This run uses the IHP SG13G2 PDK with a modified .lib file. The gates' delay, capacitance and power values were changed, so the results differ from those of the original IHP SG13G2. The other PDK files (.lef, .gds, wire RC) are unchanged.

$ cat config.mk
export PLATFORM = ihp-sg13g2
export DESIGN_NAME = traffic_request_scheduler
export DESIGN_NICKNAME = d
export VERILOG_FILES = /design/src/rtl/traffic_pkg.sv /design/src/rtl/req_sync_debounce.sv /design/src/rtl/traffic_request_scheduler.sv
export SDC_FILE = /design/constraint.sdc
export NUM_CORES = 1
export LEC_CHECK = 0
export BUFFER_PORTS_ARGS = -buffer_cell sg13g2_buf_4
export CAP_MARGIN = 20
export CELL_PAD_IN_SITES_DETAIL_PLACEMENT = 1
export CELL_PAD_IN_SITES_GLOBAL_PLACEMENT = 2
export CORE_MARGIN = 17
export CORE_UTILIZATION = 40
export CTS_CLUSTER_SIZE = 8
export DETAILED_ROUTE_END_ITERATION = 16
export GPL_ROUTABILITY_DRIVEN = 0
export LIB_FILES = /design/modified/sg13g2_stdcell_typ_1p20V_25C.lib
export PLACE_DENSITY = 0.91
export SYNTH_ARGS = -nofsm -noshare
export SYNTH_HDL_FRONTEND = slang
export SYNTH_SLANG_ARGS = --single-unit
$ cat constraint.sdc
create_clock -name clk -period 1.5 [get_ports clk]
set_input_delay 0.3 -clock clk [delete_from_list [all_inputs] [get_ports clk]]
set_output_delay 0.3 -clock clk [all_outputs]
set_load 0.02 [all_outputs]
$ cat src/rtl/traffic_pkg.sv
// Shared types and constants for the intersection request scheduler
// and the light controller it feeds.
package traffic_pkg;

    localparam logic [2:0] LIGHT_RED    = 3'b001;
    localparam logic [2:0] LIGHT_YELLOW = 3'b010;
    localparam logic [2:0] LIGHT_GREEN  = 3'b100;

    localparam logic [1:0] DIR_N = 2'd0;
    localparam logic [1:0] DIR_S = 2'd1;
    localparam logic [1:0] DIR_E = 2'd2;
    localparam logic [1:0] DIR_W = 2'd3;

    typedef enum logic [2:0] {
        IDLE,
        EMG_WAIT,
        EMG_SERVE,
        PED_WAIT,
        PED_SERVE
    } sched_state_t;

    typedef enum logic [2:0] {
        ST_NS_GREEN,
        ST_NS_YELLOW,
        ST_NS_ALL_RED,
        ST_EW_GREEN,
        ST_EW_YELLOW,
        ST_EW_ALL_RED
    } state_t;

    // First requesting direction at or after ptr, in N,S,E,W order.
    function automatic logic [1:0] rr_pick(
        input logic [3:0] req,
        input logic [1:0] ptr
    );
        logic [1:0] idx;
        rr_pick = ptr;
        for (int k = 3; k >= 0; k--) begin
            idx = ptr + 2'(k);
            if (req[idx]) rr_pick = idx;
        end
    endfunction

endpackage

$ cat src/rtl/req_sync_debounce.sv
// Two-flop synchroniser and counting debouncer for a raw push-button,
// with a one-cycle pulse on each accepted rising edge.
module req_sync_debounce #(
    parameter int DEBOUNCE_CYCLES = 4
) (
    input  logic clk,
    input  logic rst_an,
    input  logic btn_raw,
    output logic rise
);

    localparam int CW = $clog2(DEBOUNCE_CYCLES + 1);

    logic          s1;
    logic          s2;
    logic          level;
    logic [CW-1:0] cnt;

    // cnt tracks consecutive samples that disagree with the accepted level
    always_ff @(posedge clk or negedge rst_an) begin
        if (!rst_an) begin
            s1    <= 1'b0;
            s2    <= 1'b0;
            level <= 1'b0;
            cnt   <= '0;
            rise  <= 1'b0;
        end else begin
            s1   <= btn_raw;
            s2   <= s1;
            rise <= 1'b0;
            if (s2 == level) begin
                cnt <= '0;
            end else if (cnt == CW'(DEBOUNCE_CYCLES - 1)) begin
                cnt   <= '0;
                level <= s2;
                rise  <= s2;
            end else begin
                cnt <= cnt + 1'b1;
            end
        end
    end

endmodule

$ cat src/rtl/traffic_request_scheduler.sv
// Front-end scheduler: debounced pedestrian requests and round-robin
// emergency grants, retired once the controller's lights serve them.
module traffic_request_scheduler
    import traffic_pkg::*;
#(
    parameter int DEBOUNCE_CYCLES = 4,
    parameter int SERVE_CYCLES    = 4,
    parameter int WAIT_MAX        = 63
) (
    input  logic       clk,
    input  logic       rst_an,
    input  logic       ped_button_raw,
    input  logic [3:0] emerg_req,
    input  logic [2:0] n_lights,
    input  logic [2:0] s_lights,
    input  logic [2:0] e_lights,
    input  logic [2:0] w_lights,
    output logic [3:0] emergency_dir,
    output logic       ped_request,
    output logic       ped_served,
    output logic [3:0] emerg_served,
    output logic       timeout_err,
    output logic       busy
);

    localparam int SW = $clog2(SERVE_CYCLES + 1);

    sched_state_t    state_q;
    sched_state_t    state_d;
    logic [1:0]      grant_q;
    logic [1:0]      grant_d;
    logic [1:0]      ptr_q;
    logic [1:0]      ptr_d;
    logic [1:0]      pick;
    logic [5:0]      wait_q;
    logic [5:0]      wait_d;
    logic [SW-1:0]   serve_q;
    logic [SW-1:0]   serve_d;
    logic [3:0]      rearm_q;
    logic [3:0]      rearm_d;
    logic [3:0]      rearm_set;
    logic [3:0]      eligible;
    logic [3:0]      grant_oh;
    logic [3:0]      dir_d;
    logic [3:0]      esrv_d;
    logic            ped_pending_q;
    logic            ped_pending_d;
    logic            ped_rise;
    logic            ped_clr;
    logic            preq_d;
    logic            psrv_d;
    logic            tmo_d;
    logic            issue;
    logic            granted_green;
    logic            all_red;
    logic [3:0][2:0] lights;

    req_sync_debounce #(
        .DEBOUNCE_CYCLES(DEBOUNCE_CYCLES)
    ) u_ped_btn (
        .clk    (clk),
        .rst_an (rst_an),
        .btn_raw(ped_button_raw),
        .rise   (ped_rise)
    );

    assign lights        = {w_lights, e_lights, s_lights, n_lights};
    assign eligible      = emerg_req & ~rearm_q;
    assign pick          = rr_pick(eligible, ptr_q);
    assign grant_oh      = 4'b0001 << grant_q;
    assign granted_green = (lights[grant_q] == LIGHT_GREEN);
    assign all_red       = (n_lights == LIGHT_RED) && (s_lights == LIGHT_RED)
                        && (e_lights == LIGHT_RED) && (w_lights == LIGHT_RED);
    assign busy          = (state_q != IDLE);

    always_comb begin
        state_d   = state_q;
        grant_d   = grant_q;
        ptr_d     = ptr_q;
        serve_d   = serve_q;
        dir_d     = emergency_dir;
        esrv_d    = '0;
        psrv_d    = 1'b0;
        tmo_d     = 1'b0;
        rearm_set = '0;
        ped_clr   = 1'b0;
        issue     = 1'b0;
        unique case (state_q)
            IDLE: begin
                if (|eligible) issue = 1'b1;
                else if (ped_pending_q) state_d = PED_WAIT;
            end
            EMG_WAIT: begin
                if (granted_green) begin
                    state_d = EMG_SERVE;
                    serve_d = SW'(1);
                end else if (wait_q == 6'(WAIT_MAX)) begin
                    state_d   = IDLE;
                    dir_d     = '0;
                    tmo_d     = 1'b1;
                    rearm_set = grant_oh;
                    ptr_d     = grant_q + 2'd1;
                end
            end
            EMG_SERVE: begin
                if (serve_q == SW'(SERVE_CYCLES)) begin
                    state_d   = IDLE;
                    dir_d     = '0;
                    esrv_d    = grant_oh;
                    rearm_set = grant_oh;
                    ptr_d     = grant_q + 2'd1;
                end else if (!granted_green) begin
                    state_d = EMG_WAIT;
                end else begin
                    serve_d = serve_q + 1'b1;
                end
            end
            PED_WAIT: begin
                if (|eligible) begin
                    issue = 1'b1;
                end else if (all_red) begin
                    state_d = PED_SERVE;
                    serve_d = SW'(1);
                end else if (wait_q == 6'(WAIT_MAX)) begin
                    state_d = IDLE;
                    tmo_d   = 1'b1;
                end
            end
            PED_SERVE: begin
                if (|eligible) begin
                    issue = 1'b1;
                end else if (serve_q == SW'(SERVE_CYCLES)) begin
                    state_d = IDLE;
                    psrv_d  = 1'b1;
                    ped_clr = 1'b1;
                end else if (!all_red) begin
                    state_d = PED_WAIT;
                end else begin
                    serve_d = serve_q + 1'b1;
                end
            end
            default: state_d = IDLE;
        endcase

        // A new grant (from IDLE or by preempting a pedestrian phase)
        if (issue) begin
            state_d = EMG_WAIT;
            grant_d = pick;
            dir_d   = 4'b0001 << pick;
        end

        if (issue || (state_q == IDLE && state_d == PED_WAIT))
            wait_d = '0;
        else if (state_q != IDLE && wait_q != 6'(WAIT_MAX))
            wait_d = wait_q + 6'd1;
        else
            wait_d = wait_q;

        rearm_d       = (rearm_q & emerg_req) | rearm_set;
        ped_pending_d = ped_clr ? 1'b0 : (ped_pending_q | ped_rise);
        preq_d        = ped_pending_q
                     && (state_d == PED_WAIT || state_d == PED_SERVE);
    end

    always_ff @(posedge clk or negedge rst_an) begin
        if (!rst_an) begin
            state_q       <= IDLE;
            grant_q       <= DIR_N;
            ptr_q         <= DIR_N;
            wait_q        <= '0;
            serve_q       <= '0;
            rearm_q       <= '0;
            ped_pending_q <= 1'b0;
            emergency_dir <= '0;
            ped_request   <= 1'b0;
            ped_served    <= 1'b0;
            emerg_served  <= '0;
            timeout_err   <= 1'b0;
        end else begin
            state_q       <= state_d;
            grant_q       <= grant_d;
            ptr_q         <= ptr_d;
            wait_q        <= wait_d;
            serve_q       <= serve_d;
            rearm_q       <= rearm_d;
            ped_pending_q <= ped_pending_d;
            emergency_dir <= dir_d;
            ped_request   <= preq_d;
            ped_served    <= psrv_d;
            emerg_served  <= esrv_d;
            timeout_err   <= tmo_d;
        end
    end

endmodule

$ cat ihp-sg13g2_excerpts/config.mk
# Some lines of ihp-sg13g2/config.mk
# A value set with ?= is a default, which the design's own settings replace.
export DONT_USE_CELLS += \
sg13g2_lgcp_1 \
sg13g2_sighold \
sg13g2_slgcp_1 \
sg13g2_dfrbp_2
export IO_PLACER_V ?= Metal2
export IO_PLACER_H ?= Metal3
export CORE_MARGIN ?= 17.5
export PLACE_DENSITY ?= 0.65
export MIN_ROUTING_LAYER    ?= Metal2
export MAX_ROUTING_LAYER    ?= Metal5
$ cat ihp-sg13g2_excerpts/tech.lef
# Some lines of ihp-sg13g2/lef/sg13g2_tech.lef
LAYER Metal1
  TYPE ROUTING ;
  DIRECTION HORIZONTAL ;
  PITCH 0.42 ;
  WIDTH 0.16 ;
END Metal1
LAYER Metal2
  TYPE ROUTING ;
  DIRECTION VERTICAL ;
  PITCH 0.48 ;
  WIDTH 0.20 ;
END Metal2
LAYER Metal3
  TYPE ROUTING ;
  DIRECTION HORIZONTAL ;
  PITCH 0.42 ;
  WIDTH 0.20 ;
END Metal3
LAYER Metal4
  TYPE ROUTING ;
  DIRECTION VERTICAL ;
  PITCH 0.48 ;
  WIDTH 0.20 ;
END Metal4
LAYER Metal5
  TYPE ROUTING ;
  DIRECTION HORIZONTAL ;
  PITCH 0.42 ;
  WIDTH 0.20 ;
END Metal5
# Some lines of ihp-sg13g2/lef/sg13g2_stdcell.lef
SITE CoreSite
  CLASS CORE ;
  SIZE 0.48 BY 3.78 ;
END CoreSite
$ cat ihp-sg13g2_excerpts/setRC.tcl
# Some lines of ihp-sg13g2/setRC.tcl
# kohm/um and pF/um, for estimates until the routed wires are extracted.
set_layer_rc -layer Metal2 -resistance 2.53519E-03 -capacitance 1.69121E-04
set_layer_rc -layer Metal3 -resistance 1.54329E-03 -capacitance 1.82832E-04
set_layer_rc -layer Metal4 -resistance 6.31424E-04 -capacitance 1.66454E-04
set_layer_rc -layer Metal5 -resistance 6.84051E-04 -capacitance 8.57431E-05
set_wire_rc -signal -resistance 2.07259E-03 -capacitance 1.73072E-04
set_wire_rc -clock -resistance 2.48603E-03 -capacitance 1.44812E-04
$ cat ihp-sg13g2_excerpts/modified/cells.lib
/* modified .lib (not the original values) */
/* An excerpt, not the whole library; the values are the modified ones that the flow read. Cells:
   for some kinds of gate, the type with the most instances after synthesis of the first run. It
   also covers part of the worst setup path after synthesis of the first run. Some of that path's
   arcs have their delay table, with only the index points near the path's slews and loads. Where
   several tables fit an arc's edges, the slowest sets its delay; tables that set no delay on this
   path are left out. The other tables are samples, cut to their first index points. Other cells,
   attributes and tables are omitted. */
/* /design/modified/sg13g2_stdcell_typ_1p20V_25C.lib (modified) */
library (sg13g2_stdcell_typ_1p20V_25C) {
  delay_model : table_lookup;
  capacitive_load_unit (1,pf);
  leakage_power_unit : "1pW";
  time_unit : "1ns";
  voltage_unit : "1V";
  input_threshold_pct_fall : 50;
  input_threshold_pct_rise : 50;
  nom_voltage : 1.2;
  output_threshold_pct_fall : 50;
  output_threshold_pct_rise : 50;
  slew_lower_threshold_pct_fall : 20;
  slew_lower_threshold_pct_rise : 20;
  slew_upper_threshold_pct_fall : 80;
  slew_upper_threshold_pct_rise : 80;
  power_lut_template (POWER_7x7ds1) {
    variable_1 : input_transition_time;
    variable_2 : total_output_net_capacitance;
  }
  lu_table_template (TIMING_DELAY_7x7ds1) {
    variable_1 : input_net_transition;
    variable_2 : total_output_net_capacitance;
  }
  power_lut_template (passive_POWER_7x1ds1) {
    variable_1 : input_transition_time;
  }
  cell (sg13g2_a21oi_1) {
    area : 9.072;
    cell_leakage_power : 138.517;
    pin (Y) {
      direction : "output";
      function : "!((A1*A2)+B1)";
      max_capacitance : 0.3;
    }
    pin (A1) {
      direction : "input";
      capacitance : 0.00271253;
    }
    pin (A2) {
      direction : "input";
      capacitance : 0.00274454;
    }
    pin (B1) {
      direction : "input";
      capacitance : 0.00259046;
    }
  }
  cell (sg13g2_a22oi_1) {
    area : 10.8486;
    pin (Y) {
      direction : "output";
      function : "!((A1*A2)+(B1*B2))";
      max_capacitance : 0.3;
      timing () {
        related_pin : "A1";
        timing_sense : negative_unate;
        timing_type : combinational;
        when : "(A2 * B1)";
        cell_rise (TIMING_DELAY_7x7ds1) {
          index_1 ("0.0966, 0.174");
          index_2 ("0.001, 0.0234");
          values ( \
            "0.0434748, 0.115994", \
            "0.0522848, 0.130687" \
          );
        }
      }
    }
    pin (A1) {
      direction : "input";
      capacitance : 0.00279325;
    }
    pin (A2) {
      direction : "input";
      capacitance : 0.00278612;
    }
    pin (B1) {
      direction : "input";
      capacitance : 0.00273408;
    }
    pin (B2) {
      direction : "input";
      capacitance : 0.00271385;
    }
  }
  cell (sg13g2_and2_1) {
    area : 9.072;
    cell_leakage_power : 284.853;
    pin (X) {
      direction : "output";
      function : "(A*B)";
      max_capacitance : 0.3;
      timing () {
        related_pin : "A";
        timing_sense : positive_unate;
        timing_type : combinational;
        cell_rise (TIMING_DELAY_7x7ds1) {
          index_1 ("0.0186, 0.0966");
          index_2 ("0.001, 0.0234, 0.039");
          values ( \
            "0.0437563, 0.0891541, 0.117998", \
            "0.0650016, 0.111042, 0.139836" \
          );
        }
      }
    }
    pin (A) {
      direction : "input";
      capacitance : 0.00305107;
    }
    pin (B) {
      direction : "input";
      capacitance : 0.00304334;
    }
  }
  cell (sg13g2_buf_1) {
    area : 7.2576;
    cell_leakage_power : 125.761;
    pin (X) {
      direction : "output";
      function : "A";
      max_capacitance : 0.3;
      timing () {
        related_pin : "A";
        timing_sense : positive_unate;
        timing_type : combinational;
        cell_rise (TIMING_DELAY_7x7ds1) {
          index_1 ("0.0186, 0.0966, 0.174");
          index_2 ("0.001, 0.0234");
          values ( \
            "0.0328026, 0.0761079", \
            "0.054763, 0.0984905", \
            "0.0685001, 0.112714" \
          );
        }
      }
    }
    pin (A) {
      direction : "input";
      capacitance : 0.00224076;
    }
  }
  cell (sg13g2_dfrbpq_1) {
    area : 48.9888;
    cell_leakage_power : 551.357;
    pin (Q) {
      direction : "output";
      function : "IQ";
      max_capacitance : 0.3;
      timing () {
        related_pin : "CLK";
        timing_sense : non_unate;
        timing_type : rising_edge;
        cell_rise (TIMING_DELAY_7x7ds1) {
          index_1 ("0.0186, 0.0966");
          index_2 ("0.001, 0.0234, 0.039");
          values ( \
            "0.090661, 0.128502, 0.153626", \
            "0.112452, 0.150627, 0.175818" \
          );
        }
      }
    }
    pin (CLK) {
      direction : "input";
      capacitance : 0.00310204;
      internal_power () {
        rise_power (passive_POWER_7x1ds1) {
          index_1 ("0.0186, 0.0966, 0.174");
          values ( \
            "0.00894791, 0.00863501, 0.00865639" \
          );
        }
      }
    }
    pin (D) {
      direction : "input";
      capacitance : 0.00158997;
    }
    pin (RESET_B) {
      direction : "input";
      capacitance : 0.00569706;
    }
    ff (IQ,IQN) {
      clear : "RESET_B'";
      clocked_on : "CLK";
      next_state : "D";
    }
  }
  cell (sg13g2_inv_1) {
    area : 5.4432;
    cell_leakage_power : 86.3144;
    pin (Y) {
      direction : "output";
      function : "!(A)";
      max_capacitance : 0.3;
      timing () {
        related_pin : "A";
        timing_sense : negative_unate;
        timing_type : combinational;
        cell_rise (TIMING_DELAY_7x7ds1) {
          index_1 ("0.0186, 0.0966");
          index_2 ("0.001, 0.0234, 0.039");
          values ( \
            "0.0154235, 0.0636727, 0.0961028", \
            "0.0298751, 0.0955342, 0.129256" \
          );
        }
      }
    }
    pin (A) {
      direction : "input";
      capacitance : 0.0028101;
    }
  }
  cell (sg13g2_mux2_1) {
    area : 18.144;
    cell_leakage_power : 293.143;
    pin (X) {
      direction : "output";
      function : "(!S*A0)+(S*A1)";
      max_capacitance : 0.3;
      timing () {
        related_pin : "A0";
        timing_sense : positive_unate;
        timing_type : combinational;
        cell_rise (TIMING_DELAY_7x7ds1) {
          index_1 ("0.0186, 0.0966");
          index_2 ("0.001, 0.0234, 0.039");
          values ( \
            "0.0660981, 0.125182, 0.16232", \
            "0.0958103, 0.155173, 0.192392" \
          );
        }
      }
    }
    pin (A0) {
      direction : "input";
      capacitance : 0.00319763;
    }
    pin (A1) {
      direction : "input";
      capacitance : 0.0033173;
    }
    pin (S) {
      direction : "input";
      capacitance : 0.00580786;
    }
  }
  cell (sg13g2_nand2_1) {
    area : 7.2576;
    cell_leakage_power : 164.929;
    pin (Y) {
      direction : "output";
      function : "!(A*B)";
      max_capacitance : 0.3;
    }
    pin (A) {
      direction : "input";
      capacitance : 0.00346312;
    }
    pin (B) {
      direction : "input";
      capacitance : 0.00357374;
    }
  }
  cell (sg13g2_nand2b_1) {
    area : 9.072;
    pin (Y) {
      direction : "output";
      function : "!(!A_N*B)";
      max_capacitance : 0.3;
      timing () {
        related_pin : "A_N";
        timing_sense : positive_unate;
        timing_type : combinational;
        cell_rise (TIMING_DELAY_7x7ds1) {
          index_1 ("0.0186, 0.0966, 0.174");
          index_2 ("0.001, 0.0234");
          values ( \
            "0.0479227, 0.108158", \
            "0.0786058, 0.139366", \
            "0.097957, 0.159273" \
          );
        }
      }
    }
    pin (A_N) {
      direction : "input";
      capacitance : 0.00269062;
    }
    pin (B) {
      direction : "input";
      capacitance : 0.00363044;
    }
  }
  cell (sg13g2_nand3_1) {
    area : 9.072;
    pin (Y) {
      direction : "output";
      function : "!(A*B*C)";
      max_capacitance : 0.3;
      timing () {
        related_pin : "A";
        timing_sense : negative_unate;
        timing_type : combinational;
        cell_fall (TIMING_DELAY_7x7ds1) {
          index_1 ("0.0186, 0.0966, 0.174");
          index_2 ("0.001, 0.0234");
          values ( \
            "0.0404152, 0.165824", \
            "0.063867, 0.199715", \
            "0.0787825, 0.232143" \
          );
        }
      }
    }
    pin (A) {
      direction : "input";
      capacitance : 0.00345572;
    }
    pin (B) {
      direction : "input";
      capacitance : 0.00361139;
    }
    pin (C) {
      direction : "input";
      capacitance : 0.003575;
    }
  }
  cell (sg13g2_nand4_1) {
    area : 10.8864;
    pin (Y) {
      direction : "output";
      function : "!(A*B*C*D)";
      max_capacitance : 0.3;
      timing () {
        related_pin : "B";
        timing_sense : negative_unate;
        timing_type : combinational;
        cell_fall (TIMING_DELAY_7x7ds1) {
          index_1 ("0.174, 0.3294, 0.6408");
          index_2 ("0.001, 0.0234, 0.039");
          values ( \
            "0.106293, 0.286667, 0.400598", \
            "0.130795, 0.337482, 0.456168", \
            "0.165279, 0.421812, 0.554471" \
          );
        }
      }
    }
    pin (A) {
      direction : "input";
      capacitance : 0.00344524;
    }
    pin (B) {
      direction : "input";
      capacitance : 0.00361241;
    }
    pin (C) {
      direction : "input";
      capacitance : 0.00363488;
    }
    pin (D) {
      direction : "input";
      capacitance : 0.00359921;
    }
  }
  cell (sg13g2_nor2_1) {
    area : 7.2576;
    cell_leakage_power : 174.139;
    pin (Y) {
      direction : "output";
      function : "!(A+B)";
      max_capacitance : 0.3;
      internal_power () {
        related_pin : "B";
        rise_power (POWER_7x7ds1) {
          index_1 ("0.0186, 0.0966, 0.174");
          index_2 ("0.001, 0.0234, 0.039");
          values ( \
            "0.00148145, 0.00175854, 0.0017602", \
            "0.00142613, 0.00159055, 0.00161411", \
            "0.00152832, 0.00157588, 0.00158851" \
          );
        }
      }
    }
    pin (A) {
      direction : "input";
      capacitance : 0.00310149;
    }
    pin (B) {
      direction : "input";
      capacitance : 0.00297744;
    }
  }
  cell (sg13g2_nor4_1) {
    area : 10.8864;
    pin (Y) {
      direction : "output";
      function : "!(A+B+C+D)";
      max_capacitance : 0.3;
      timing () {
        related_pin : "A";
        timing_sense : negative_unate;
        timing_type : combinational;
        cell_rise (TIMING_DELAY_7x7ds1) {
          index_1 ("0.0186, 0.0966");
          index_2 ("0.001, 0.0234");
          values ( \
            "0.0729981, 0.241039", \
            "0.0889314, 0.257464" \
          );
        }
      }
    }
    pin (A) {
      direction : "input";
      capacitance : 0.00304648;
    }
    pin (B) {
      direction : "input";
      capacitance : 0.00306306;
    }
    pin (C) {
      direction : "input";
      capacitance : 0.00303178;
    }
    pin (D) {
      direction : "input";
      capacitance : 0.00288924;
    }
  }
  cell (sg13g2_o21ai_1) {
    area : 9.072;
    cell_leakage_power : 143.103;
    pin (Y) {
      direction : "output";
      function : "!((A1+A2)*B1)";
      max_capacitance : 0.3;
      timing () {
        related_pin : "A1";
        timing_sense : negative_unate;
        timing_type : combinational;
        cell_rise (TIMING_DELAY_7x7ds1) {
          index_1 ("0.0186, 0.0966, 0.174");
          index_2 ("0.001, 0.0234, 0.039");
          values ( \
            "0.046789, 0.156539, 0.231689", \
            "0.0667438, 0.179222, 0.25457", \
            "0.0797188, 0.198635, 0.274259" \
          );
        }
      }
      internal_power () {
        related_pin : "B1";
        rise_power (POWER_7x7ds1) {
          index_1 ("0.0186, 0.0966");
          index_2 ("0.001, 0.0234, 0.039");
          values ( \
            "0.00167436, 0.0021821, 0.00217457", \
            "0.00152273, 0.00194875, 0.00198728" \
          );
        }
      }
    }
    pin (A1) {
      direction : "input";
      capacitance : 0.00296696;
    }
    pin (A2) {
      direction : "input";
      capacitance : 0.00293973;
    }
    pin (B1) {
      direction : "input";
      capacitance : 0.00282447;
    }
  }
  cell (sg13g2_or2_1) {
    area : 9.072;
    cell_leakage_power : 133.278;
    pin (X) {
      direction : "output";
      function : "(A+B)";
      max_capacitance : 0.3;
      timing () {
        related_pin : "A";
        timing_sense : positive_unate;
        timing_type : combinational;
        cell_fall (TIMING_DELAY_7x7ds1) {
          index_1 ("0.0186, 0.0966");
          index_2 ("0.001, 0.0234, 0.039");
          values ( \
            "0.0760372, 0.129048, 0.158591", \
            "0.100112, 0.153798, 0.183367" \
          );
        }
      }
    }
    pin (A) {
      direction : "input";
      capacitance : 0.00293781;
    }
    pin (B) {
      direction : "input";
      capacitance : 0.00273357;
    }
  }
  cell (sg13g2_xnor2_1) {
    area : 14.5152;
    cell_leakage_power : 239.563;
    pin (Y) {
      direction : "output";
      function : "!(A^B)";
      max_capacitance : 0.3;
      timing () {
        related_pin : "A";
        timing_sense : non_unate;
        timing_type : combinational;
        cell_rise (TIMING_DELAY_7x7ds1) {
          index_1 ("0.0186, 0.0966, 0.174");
          index_2 ("0.001, 0.0234, 0.039");
          values ( \
            "0.0293739, 0.100664, 0.149227", \
            "0.0442464, 0.118035, 0.166795", \
            "0.0534855, 0.133038, 0.182219" \
          );
        }
      }
    }
    pin (A) {
      direction : "input";
      capacitance : 0.00562179;
    }
    pin (B) {
      direction : "input";
      capacitance : 0.00508831;
    }
  }
}
The following results are with the modified .lib, not the original.
**Word level (Yosys, flattened, before mapping)**

Index checks and enable logic that the tools add are counted.

- Register bits: 39
- Bits in latches: 0
- RAM bits: 0
- Bits in read-only memories: 0
- Bits of input ports: 19
- Output and inout port bits: 12
- Logic and storage cells: 154
- Memories kept: 0

- Add/subtract/negate cells: 7
- Multiply operators: 0
- Divide/modulo/power cells: 0
- Magnitude comparators: 5
- Equal/unequal tests: 30
- Shift-type cells: 2
- Mux-type cells: 67
- Bitwise gates (word level): 6
- Reduce and logical (&&, ||, !) cells: 20

Operator list:

| kind | number |
|---|---|
| $mux W3 | 23 |
| $mux W4 | 8 |
| $ne A2 B2 Y1 const B | 11 |
| $mux W1 | 16 |
| $pmux W4 S2 | 2 |
| $eq A3 B1 Y1 const B | 5 |
| $lt A2 B3 Y1 const B | 5 |
| $pmux W3 S5 | 1 |
| $mux W2 | 7 |
| $eq A3 B2 Y1 const B | 4 |
| $eq A3 B3 Y1 const B | 4 |
| $mux W6 | 2 |
| $pmux W3 S4 | 1 |
| $ne A3 B3 Y1 const B | 3 |
| $reduce_and A9 Y1 | 1 |
| $and A4 B4 Y4 | 2 |
| $bmux W1 S2 | 4 |
| $reduce_and A4 Y1 | 2 |
| $shl A1 B2 Y4 const A | 2 |
| $add A3 B1 Y3 const B | 2 |
| $add A6 B1 Y6 const B | 1 |
| $bmux W3 S2 | 1 |
| $eq A6 B6 Y1 const B | 1 |
| $logic_and A1 B1 Y1 | 6 |
| 18 further kinds | 23 |

**Depth between registers and ports, before layout**

Gate-level depths: netlist of the first run.

- Depth after elaboration: 13
- Mapped depth: 8
- Gate-level depth less buffers: 6

**Cells and area by module**

A second synthesis of the first run with hierarchy kept.

- Cells, all modules: 234
- Area total of the unflattened synthesis: 3717.6 µm²

Modules (own cells, without submodules):

| module | times used | cells an instance | area each (µm²) | sequential area each (µm²) |
|---|---|---|---|---|
| traffic_request_scheduler | 1 | 216 | 3262.2 | 1567.6 |
| req_sync_debounce | 1 | 18 | 455.4 | 342.9 |

**Worst setup path before layout of the first run**

Ideal clock, no wire load.

- Path kind: input port to flip-flop
- Start: input n_lights[1]
- End: register serve_q[2]
- Library setup time: 0.072 ns
- Data arrival time: 0.873 ns
- Required time: 1.428 ns
- Path slack: 0.555 ns
- Stages: 6
- Buffers on the path: 0
- Cell sequence: or2_1 nor4_1 nand4_1 a22oi_1 nand2b_1 nand3_1

- Longest elaborated chain between the ends: 6
- Elaborated cells on any way between the ends: 12
- Classes of those cells: eq/ne (6); mux (2); reduce/logical (4)

RTL lines:

| what | line | RTL |
|---|---|---|
| start, declared | traffic_request_scheduler.sv:14 | `input logic [2:0] n_lights,` |
| branches (longest 5 deep; another with $bmux W3 S2) | -- |  |
| $reduce_and A9 Y1 (no line) * | -- |  |
| end signal, assigned | traffic_request_scheduler.sv:184 | `serve_q <= serve_d;` |
| end, declared | traffic_request_scheduler.sv:37 | `logic [SW-1:0] serve_q;` |

Every way passes the cells marked *. The select of a mux whose other input is x is not followed.
A chain may end at the register's enable or synchronous reset.

**Worst setup path in the final report of the first run**

Same ends and word-level chain as after synthesis.

**The excerpt's cells in the synthesized netlist of the first run**

Cells by type:

| cell type | number | area of all instances (µm²) |
|---|---|---|
| dfrbpq_1 | 39 | 1910.6 |
| nor2_1 | 38 | 275.8 |
| nand2_1 | 24 | 174.2 |
| o21ai_1 | 20 | 181.4 |
| a21oi_1 | 14 | 127.0 |
| nand2b_1 | 11 | 99.8 |
| inv_1 | 10 | 54.4 |
| a22oi_1 | 9 | 97.6 |
| buf_1 | 7 | 50.8 |
| nand3_1 | 6 | 54.4 |
| nand4_1 | 5 | 54.4 |
| nor4_1 | 5 | 54.4 |
| and2_1 | 4 | 36.3 |
| mux2_1 | 3 | 54.4 |
| xnor2_1 | 3 | 43.5 |
| or2_1 | 2 | 18.1 |
| types not in the excerpt (14) | 47 | 533.4 |
| all cells | 247 | 3820.8 |

**Slew, load and delay along the worst setup path after synthesis of the first run**

Ideal clock, no wire load.

- Path kind: input port to flip-flop
- Input arrival: 0.3000 ns

Arc by arc:

| cell type | arc | transitions | input slew (ns) | load capacitance (pF) | cell delay (ns) |
|---|---|---|---|---|---|
| or2_1 | A -> X | fall -> fall | 0.0000 | 0.0031 | 0.0752 |
| nor4_1 | A -> Y | fall -> rise | 0.0229 | 0.0132 | 0.1658 |
| nand4_1 | B -> Y | rise -> fall | 0.1756 | 0.0056 | 0.1436 |
| a22oi_1 | A1 -> Y | fall -> rise | 0.1062 | 0.0085 | 0.0692 |
| nand2b_1 | A_N -> Y | rise -> rise | 0.0616 | 0.0035 | 0.0716 |
| nand3_1 | A -> Y | rise -> fall | 0.0300 | 0.0016 | 0.0472 |

- Data arrival time: 0.8725 ns
- Required time: 1.4277 ns
- Path slack: 0.5552 ns

The following results are with the modified .lib, not the original.
==> results.cfg, run 1 <==
[finish]
num_antenna_cells = 0
synthToLayoutAreaGrowth_pct = 16.05
drive_gt1_frac = 0.1429
mostFrequentLayoutCells = buf_4 (39), dfrbpq_1 (39), nor2_1 (38)
layout.nets = 314
fin_cells = 294

[cts]
cts_max_path_buffers = 2
ctsHoldBuffers = 0
clock-sinks = 39
cts_buffers = 9
clk_latency_ns = 0.14
htree_levels = 3
clk_pin_slew_worst_paths_ns = 0.03
postCtsSetupBuffers = 0
cts_tree = built
cts_root_buf = buf_4
ctsResizeCount = 0

[placed_design]
hpwl_um = 5877
dp_cells = 284
io_buffers = 30

[grt]
grt_pass1_wl_um = 12490
grt_usage = 0.06334
grt_max_degree = 9
antenna_found_initial = 0
overflow = 0
grt_pass1_vias = 1992

[drt]
wl_um = 7488
drtPass1Iterations = 4
ant_nets = 0
vias = 1879
drt_iter0_markers = 69
avgViaCountPerCell = 6.391
wire_per_inst_um = 25.47
route.detailed.drc = 0

[sta]
fmax_mhz = 966.6
maxSlewViolCount = 0
setup_viol = 0
post-route-min-period_ns = 1.035
hold_viol = 0
slew_headroom = 0.8873
drv_fanout = 0
skew_ns = 0.005772
final.period_utilization = 0.6897
worst_pin_slew_ns = 0.2826
final.setup.tns_ns = 0
rsz0062_at_grt = false

[synthesis]
netlist.area_leader.share = 0.5000
ys_seq_elements = 39
synth_seq_area_share = 0.5000
synth.area.top_cells = dfrbpq_1 (50%), nor2_1 (7.2%), o21ai_1 (4.7%)
yosys.area.top_type = dfrbpq_1
yosysWarnings = 1
ys_types = 30
syn_area_um2 = 3821
syn_area_per_cell_um2 = 15.47
synthCells = 247
syn_nets = 266

[critical_path]
crit_fanout = 4
crit_type = in2reg
start_kind = input port
critPathBufInv = 1
end_kind = register
cp_data_arrival_time_ns = 1.11
max_stage_delay_ns = 0.25
cp-startpoint = n_lights[1]
worstPathRequired_ns = 1.58
crit_slowest_cell = nor4_1
rr_startpoint = wait_q[0]
crit_family = simple AND/OR/NAND/NOR gates
crit_chain = buf_4, or2_1, nor4_1, nand4_1, a22oi_1, nand2b_1, nand3_1

[die]
die_w_um = 131.7
well_tap_count = 0
ios = 31
initial_core_util = 0.4150
dieArea_um2 = 17360
die_y_um = 131.7
rows = 25
core-area_um2 = 9208

[worst_hold_path]
hold_path_class = reg2reg
min-delay-start = u_ped_btn.s1

[run]
maxCapViolCount = 0

[power_and_ir_drop]
ir_drop_uv = 4964
powerDensity_nw_per_um2 = 618.7
leakage_nw = 529.9

[status]
status = completed
[registers in the layout (all words and copies together), names as in the netlist, 2 cells and up]
| name | count |
|---|---|
| wait_q | 6 |
| emerg_served | 4 |
| emergency_dir | 4 |
| rearm_q | 4 |
| serve_q | 3 |
| state_q | 3 |
| u_ped_btn.cnt | 3 |
| grant_q | 2 |
| ptr_q | 2 |
[routing by layer]
layer   track usage  up-vias  wire [um]  share of wire
Metal5            0        -          0              0
Metal4     0.001891        0        112          0.015
Metal3      0.09228       20       3050           0.41
Metal2       0.1691      878       4325           0.58
Metal1            -      981          -              -
[Yosys cell counts]
cell,number
or2_2,1
and3_1,2
or2_1,2
nor3_1,5
xor2_1,3
inv_1,10
nand3b_1,4
a22oi_1,9
nand3_1,6
and4_1,1
buf_4,1
nor2b_1,14
a21oi_1,14
dfrbpq_1,39
mux2_1,3
inv_2,1
a221oi_1,5
o21ai_1,20
nand2_1,24
nor4_1,5
nand2b_1,11
nand4_1,5
buf_1,7
buf_2,1
and2_1,4
nor2_1,38
or3_1,1
a21o_1,7
and2_2,1
xnor2_1,3
[logic make-up after synthesis]
group | share of synthesized area
XOR/XNOR | 0.02279
buffers and inverters | 0.03562
AO/OA/AOI/OAI | 0.1485
AND/OR/NAND/NOR | 0.2788
multiplexers | 0.01425
flip-flops | 0.5000
[final timing paths]
check / endpoint / slack, ns / cells past startpoint
worst max-delay path: serve_q[2] / 0.47 / 7
worst min-delay path: u_ped_btn.s2 / 0.11 / 0
worst min register to register: u_ped_btn.s2 / 0.11 / 0
min in group asynchronous: ptr_q[1] / 0.27 / 1
worst max register to register: ptr_q[1] / 0.49 / 7
max in group asynchronous: u_ped_btn.cnt[0] / 0.89 / 3
[where the power goes]
part	internal [mW]	total, mW	switching [mW]
Clock	0.132	0.379	0.247
Sequential	1.40	1.53	0.135
Combinational	0.282	0.834	0.552
Total	1.81	2.74	0.934
[metrics by stage]
step | hold WS [ns] | area [um2] | setup slack [ns] | power, mW | util
6_report | 0.1117 | 4434 | 0.4654 | 2.744 | 0.4816
5_1_grt | 0.1158 | 4434 | 0.3657 | 2.944 | 0.4816
4_1_cts | 0.1131 | 4434 | 0.4658 | 2.763 | 0.4816
3_5_place_dp | 0.1085 | 4298 | 0.3243 | 2.372 | 0.4668
3_3_place_gp | 0.1065 | 4298 | 0.3137 | 2.357 | 0.4668
2_1_floorplan | 0.1056 | 3821 | 0.5551 | 2.086 | -
[layout make-up]
| cell class | instances | area (um2) |
|---|---|---|
| inverters | 11 | 61.69 |
| flip-flops and latches | 39 | 1911 |
| clock inverters | 1 | 5.443 |
| repair buffers | 46 | 551.6 |
| fillers | 637 | 4774 |
| clock buffers | 9 | 130.6 |
| multi-input cells | 188 | 1774 |
(Power assumes the default switching activity.)
==> run 2, diff against run 1 <==
CORE_UTILIZATION = 34   (was 40)
PLACE_DENSITY = 0.83   (was 0.91)
clock period = 0.9 ns   (was 1.5 ns; I/O delays follow)
The following results are with the modified .lib, not the original.
==> results.cfg, run 2 (synthesized netlist as in run 1, its figures left out) <==
[status]
status = completed

[sta]
maxSlewViolCount = 0
fmax_mhz = 1215
post-route-min-period_ns = 0.8231
slew_headroom = 0.9295
worst_pin_slew_ns = 0.1767
final.period_utilization = 0.9145
holdWs_ns = 0.09368
hold_viol = 0
rsz0062_at_grt = true
setup_viol = 0
drv_fanout = 0
skew_ns = 0.005092

[cts]
clk_pin_slew_worst_paths_ns = 0.03
clk_latency_ns = 0.14
htree_levels = 3
clock-sinks = 39
cts_tree = built
cts_buffers = 9
cts_root_buf = buf_4
cts_max_path_buffers = 2

[critical_path]
crit_fanout = 3
crit_chain = and2_2, nand4_1, nand3b_1, o21ai_1, buf_1, mux2_1
reg2reg_to = ptr_q[1]
cp_data_arrival_time_ns = 0.90
reg2regPathDepth = 6
r2r_slack_ns = 0.08
crit_slowest_cell = nand3b_1
start_kind = register
critPathBufInv = 1
crit_family = simple AND/OR/NAND/NOR gates
end_kind = register
crit_type = reg2reg
worstPathRequired_ns = 0.97
rr_startpoint = wait_q[2]
max_stage_delay_ns = 0.15

[die]
die_y_um = 140.0
core-area_um2 = 10780
initial_core_util = 0.3545
well_tap_count = 0
ios = 31
dieArea_um2 = 19600
rows = 27
die_w_um = 140.0

[drt]
wl_metal3_um = 3264
drtPass1Iterations = 4
wl_metal4_um = 220
wire_per_inst_um = 25.50
vias = 1982
drt_iter0_markers = 136
wl_metal2_um = 4625
avgViaCountPerCell = 6.233
wl_um = 8110
ant_nets = 0
route.detailed.drc = 0

[finish]
layout_commonest_cell = buf_4
mostFrequentLayoutCells = buf_4 (39), nor2_1 (38), dfrbpq_1 (35), buf_1 (35), nand2_1 (24)
layout.nets = 338
num_antenna_cells = 0
largest_reg_flops = 6
fin_cells = 318
drive_gt1_frac = 0.1698
num-fill-cells = 772
regMostFlops = wait_q
synthToLayoutAreaGrowth_pct = 21.70

[placed_design]
io_buffers = 30
dp_cells = 303
hpwl_um = 6405

[grt]
use_metal3 = 0.08703
grt_pass1_wl_um = 13130
grt_pass1_vias = 2057
top_usage_layer = Metal2
antenna_found_initial = 0
metal4_usage = 0
grt_max_degree = 9
metal2_usage = 0.1592
grt_usage = 0.05937
overflow = 0

[power_and_ir_drop]
ir_drop_uv = 8998
powerDensity_nw_per_um2 = 1009
leakage_nw = 689.7

[worst_hold_path]
hold_path_class = in2reg
min-delay-start = ped_button_raw
hold_path_end = u_ped_btn.s1
whs_path_depth = 1

[run]
maxCapViolCount = 0
[run 2: routing by layer]
metal,vias up,part of all wire
Metal5,-,0
Metal1,1024,-
Metal3,45,0.40
Metal4,0,0.027
Metal2,913,0.57
[run 2: per-stage QoR]
step | cell area, um2 | setup TNS, ns | util | total power, mW | setup WS (ns)
2_1_floorplan | 3821 | 0 | - | 3.477 | 0.01160
5_1_grt | 4650 | -0.01913 | 0.4315 | 5.053 | -0.01568
4_1_cts | 4592 | 0 | 0.4261 | 4.721 | 0.008196
3_3_place_gp | 4456 | -0.09269 | 0.4135 | 4.018 | -0.04229
3_5_place_dp | 4456 | -0.05998 | 0.4135 | 4.056 | -0.02857
6_report | 4650 | 0 | 0.4315 | 4.694 | 0.07692
[run 2: worst max path at each step]
stage	startpoint	endpoint	cells past startpoint	slack (ns)
floorplan	wait_q[0]	ptr_q[1]	6	0.01
global placement	n_lights[1]	serve_q[1]	9	-0.04
detailed placement	n_lights[1]	serve_q[1]	9	-0.03
CTS	wait_q[0]	emergency_dir[3]	7	0.008
global route	wait_q[2]	ptr_q[1]	6	-0.02
finish	wait_q[2]	ptr_q[1]	6	0.08
[run 2: layout make-up]
class	instances	area (um2)	area share
multi-input cells	188	1785	0.3839
flip-flops and latches	39	1918	0.4124
inverters	11	61.69	0.01327
clock buffers	9	130.6	0.02809
clock inverters	1	5.443	0.001171
repair buffers	70	749.3	0.1611
[run 2: report_power, final]
part | switching [mW] | internal, mW | total (mW)
registers | 0.217 | 2.33 | 2.55
logic | 0.971 | 0.535 | 1.51
clock network | 0.416 | 0.220 | 0.637
total | 1.60 | 3.09 | 4.69
[run 2: repair_timing]
action,CTS,global route
endpoints found under the setup margin,0,11
resized for setup,0,9
setup buffers,0,5
hold buffers,0,0
==> run 3, diff against run 2 <==
CTS_CLUSTER_SIZE = not set   (was 8)
REMOVE_ABC_BUFFERS = 1   (was not set)
The following results are with the modified .lib, not the original.
==> results.cfg, run 3 (synthesized netlist as in run 1, its figures left out) <==
[drt]
drt_iter0_markers = 75
top_layer = Metal4
wl_metal3_um = 3174
drtPass1Iterations = 4
wire_per_inst_um = 25.45
wl_metal2_um = 4728
vias = 1920
ant_nets = 0
avgViaCountPerCell = 6.095
wl_um = 8017
wl_metal4_um = 114
route.detailed.drc = 0

[sta]
worst_pin_slew_ns = 0.1646
rsz0062_at_grt = false
skew_ns = 0.003749
post-route-min-period_ns = 0.8307
maxSlewViolCount = 0
final.period_utilization = 0.9230
drv_fanout = 0
holdWs_ns = 0.09449
fmax_mhz = 1204
slew_headroom = 0.9343
final.setup.tns_ns = 0
setup_viol = 0
hold_viol = 0

[grt]
grt_max_degree = 9
grt_pass1_vias = 2111
overflow = 0
antenna_found_initial = 0
grt_pass1_wl_um = 13310
grt_usage = 0.05947

[placed_design]
hpwl_um = 6457
io_buffers = 30
placedInstanceArea_um2 = 4449
dp_cells = 302

[finish]
drive_gt1_frac = 0.1619
final_area_um2 = 4618
regMostFlops = wait_q
num_antenna_cells = 0
largest_reg_flops = 6
layout.nets = 335
fin_cells = 315
mostFrequentLayoutCells = buf_4 (39), nor2_1 (38), dfrbpq_1 (36)
regArea_um2 = 1916
layout_commonest_cell = buf_4
num-fill-cells = 768
synthToLayoutAreaGrowth_pct = 20.85
multi_input_area_um2 = 1778

[die]
core-area_um2 = 10780
die_w_um = 140.0
die_y_um = 140.0
well_tap_count = 0
initial_core_util = 0.3545
rows = 27
dieArea_um2 = 19600
ios = 31

[cts]
clk_latency_ns = 0.14
cts_max_path_buffers = 2
clock-sinks = 39
clk_pin_slew_worst_paths_ns = 0.03
cts_root_buf = buf_4
cts_buffers = 9
htree_levels = 3
ctsHoldBuffers = 0
cts_tree = built

[critical_path]
crit_type = reg2reg
worstPathRequired_ns = 0.97
cp_data_arrival_time_ns = 0.90
crit_fanout = 3
end_kind = register
start_kind = register

[power_and_ir_drop]
ir_drop_uv = 6051
leakage_nw = 695.8
powerDensity_nw_per_um2 = 1014

[run]
maxCapViolCount = 0

[worst_hold_path]
hold_path_class = in2reg

[status]
status = completed
[run 3: changes by cell type in the layout (fill, tap and decap cells not counted), sizes merged]
cell / before / now
buf: 79 / 76
[run 3: cell type report]
type / instances / share of cell area
timing repair buffer: 67 / 0.1572
inverter: 11 / 0.01336
clock buffer: 9 / 0.02829
clock inverter: 1 / 0.001179
multi-input combinational: 188 / 0.3851
sequential: 39 / 0.4149
[run 3: power breakdown]
group	switching (mW)	internal, mW	total, mW
combinational	0.959	0.532	1.49
sequential	0.227	2.33	2.56
clock	0.408	0.220	0.628
[run 3: layer usage]
layer	up-vias	global-route usage
Metal1	1021	-
Metal2	875	0.1597
Metal3	24	0.08703
Metal4	0	0
Metal5	-	0
[run 3: what timing repair did]
| action | CTS | global route |
|---|---|---|
| setup endpoints to repair | 0 | 10 |
| resized for setup | 0 | 5 |
| setup buffers | 0 | 3 |
[run 3: critical path: stages, from the launching register on]
cell and delay (ns):
dfrbpq_2 0.11, and2_2 0.07, nand4_1 0.12, nand3b_1 0.12
buf_2 0.06, buf_1 0.05, or2_2 0.10, and2_2 0.07
o21ai_1 0.06
[run 3: final timing paths]
check / start / depth (start not counted) / endpoint / slack, ns
max: wait_q[0] / 8 / rearm_q[3] / 0.07
min: ped_button_raw / 1 / u_ped_btn.s1 / 0.09
max reg2reg: wait_q[0] / 8 / rearm_q[3] / 0.07
min reg2reg: u_ped_btn.s1 / 0 / u_ped_btn.s2 / 0.11
max in group asynchronous: rst_an / 2 / rearm_q[3] / 0.56
min in group asynchronous: rst_an / 1 / u_ped_btn.s1 / 0.16
[run 3: per-stage QoR]
step | util | worst slack (ns) | power, mW
after CTS | 0.4254 | 0.03196 | 4.706
after global placement | 0.4128 | -0.04429 | 4.001
final | 0.4285 | 0.06928 | 4.680
after detailed placement | 0.4128 | -0.04307 | 4.056
after floorplan | - | -0.07706 | 3.435
after global routing | 0.4285 | 0.01787 | 5.036
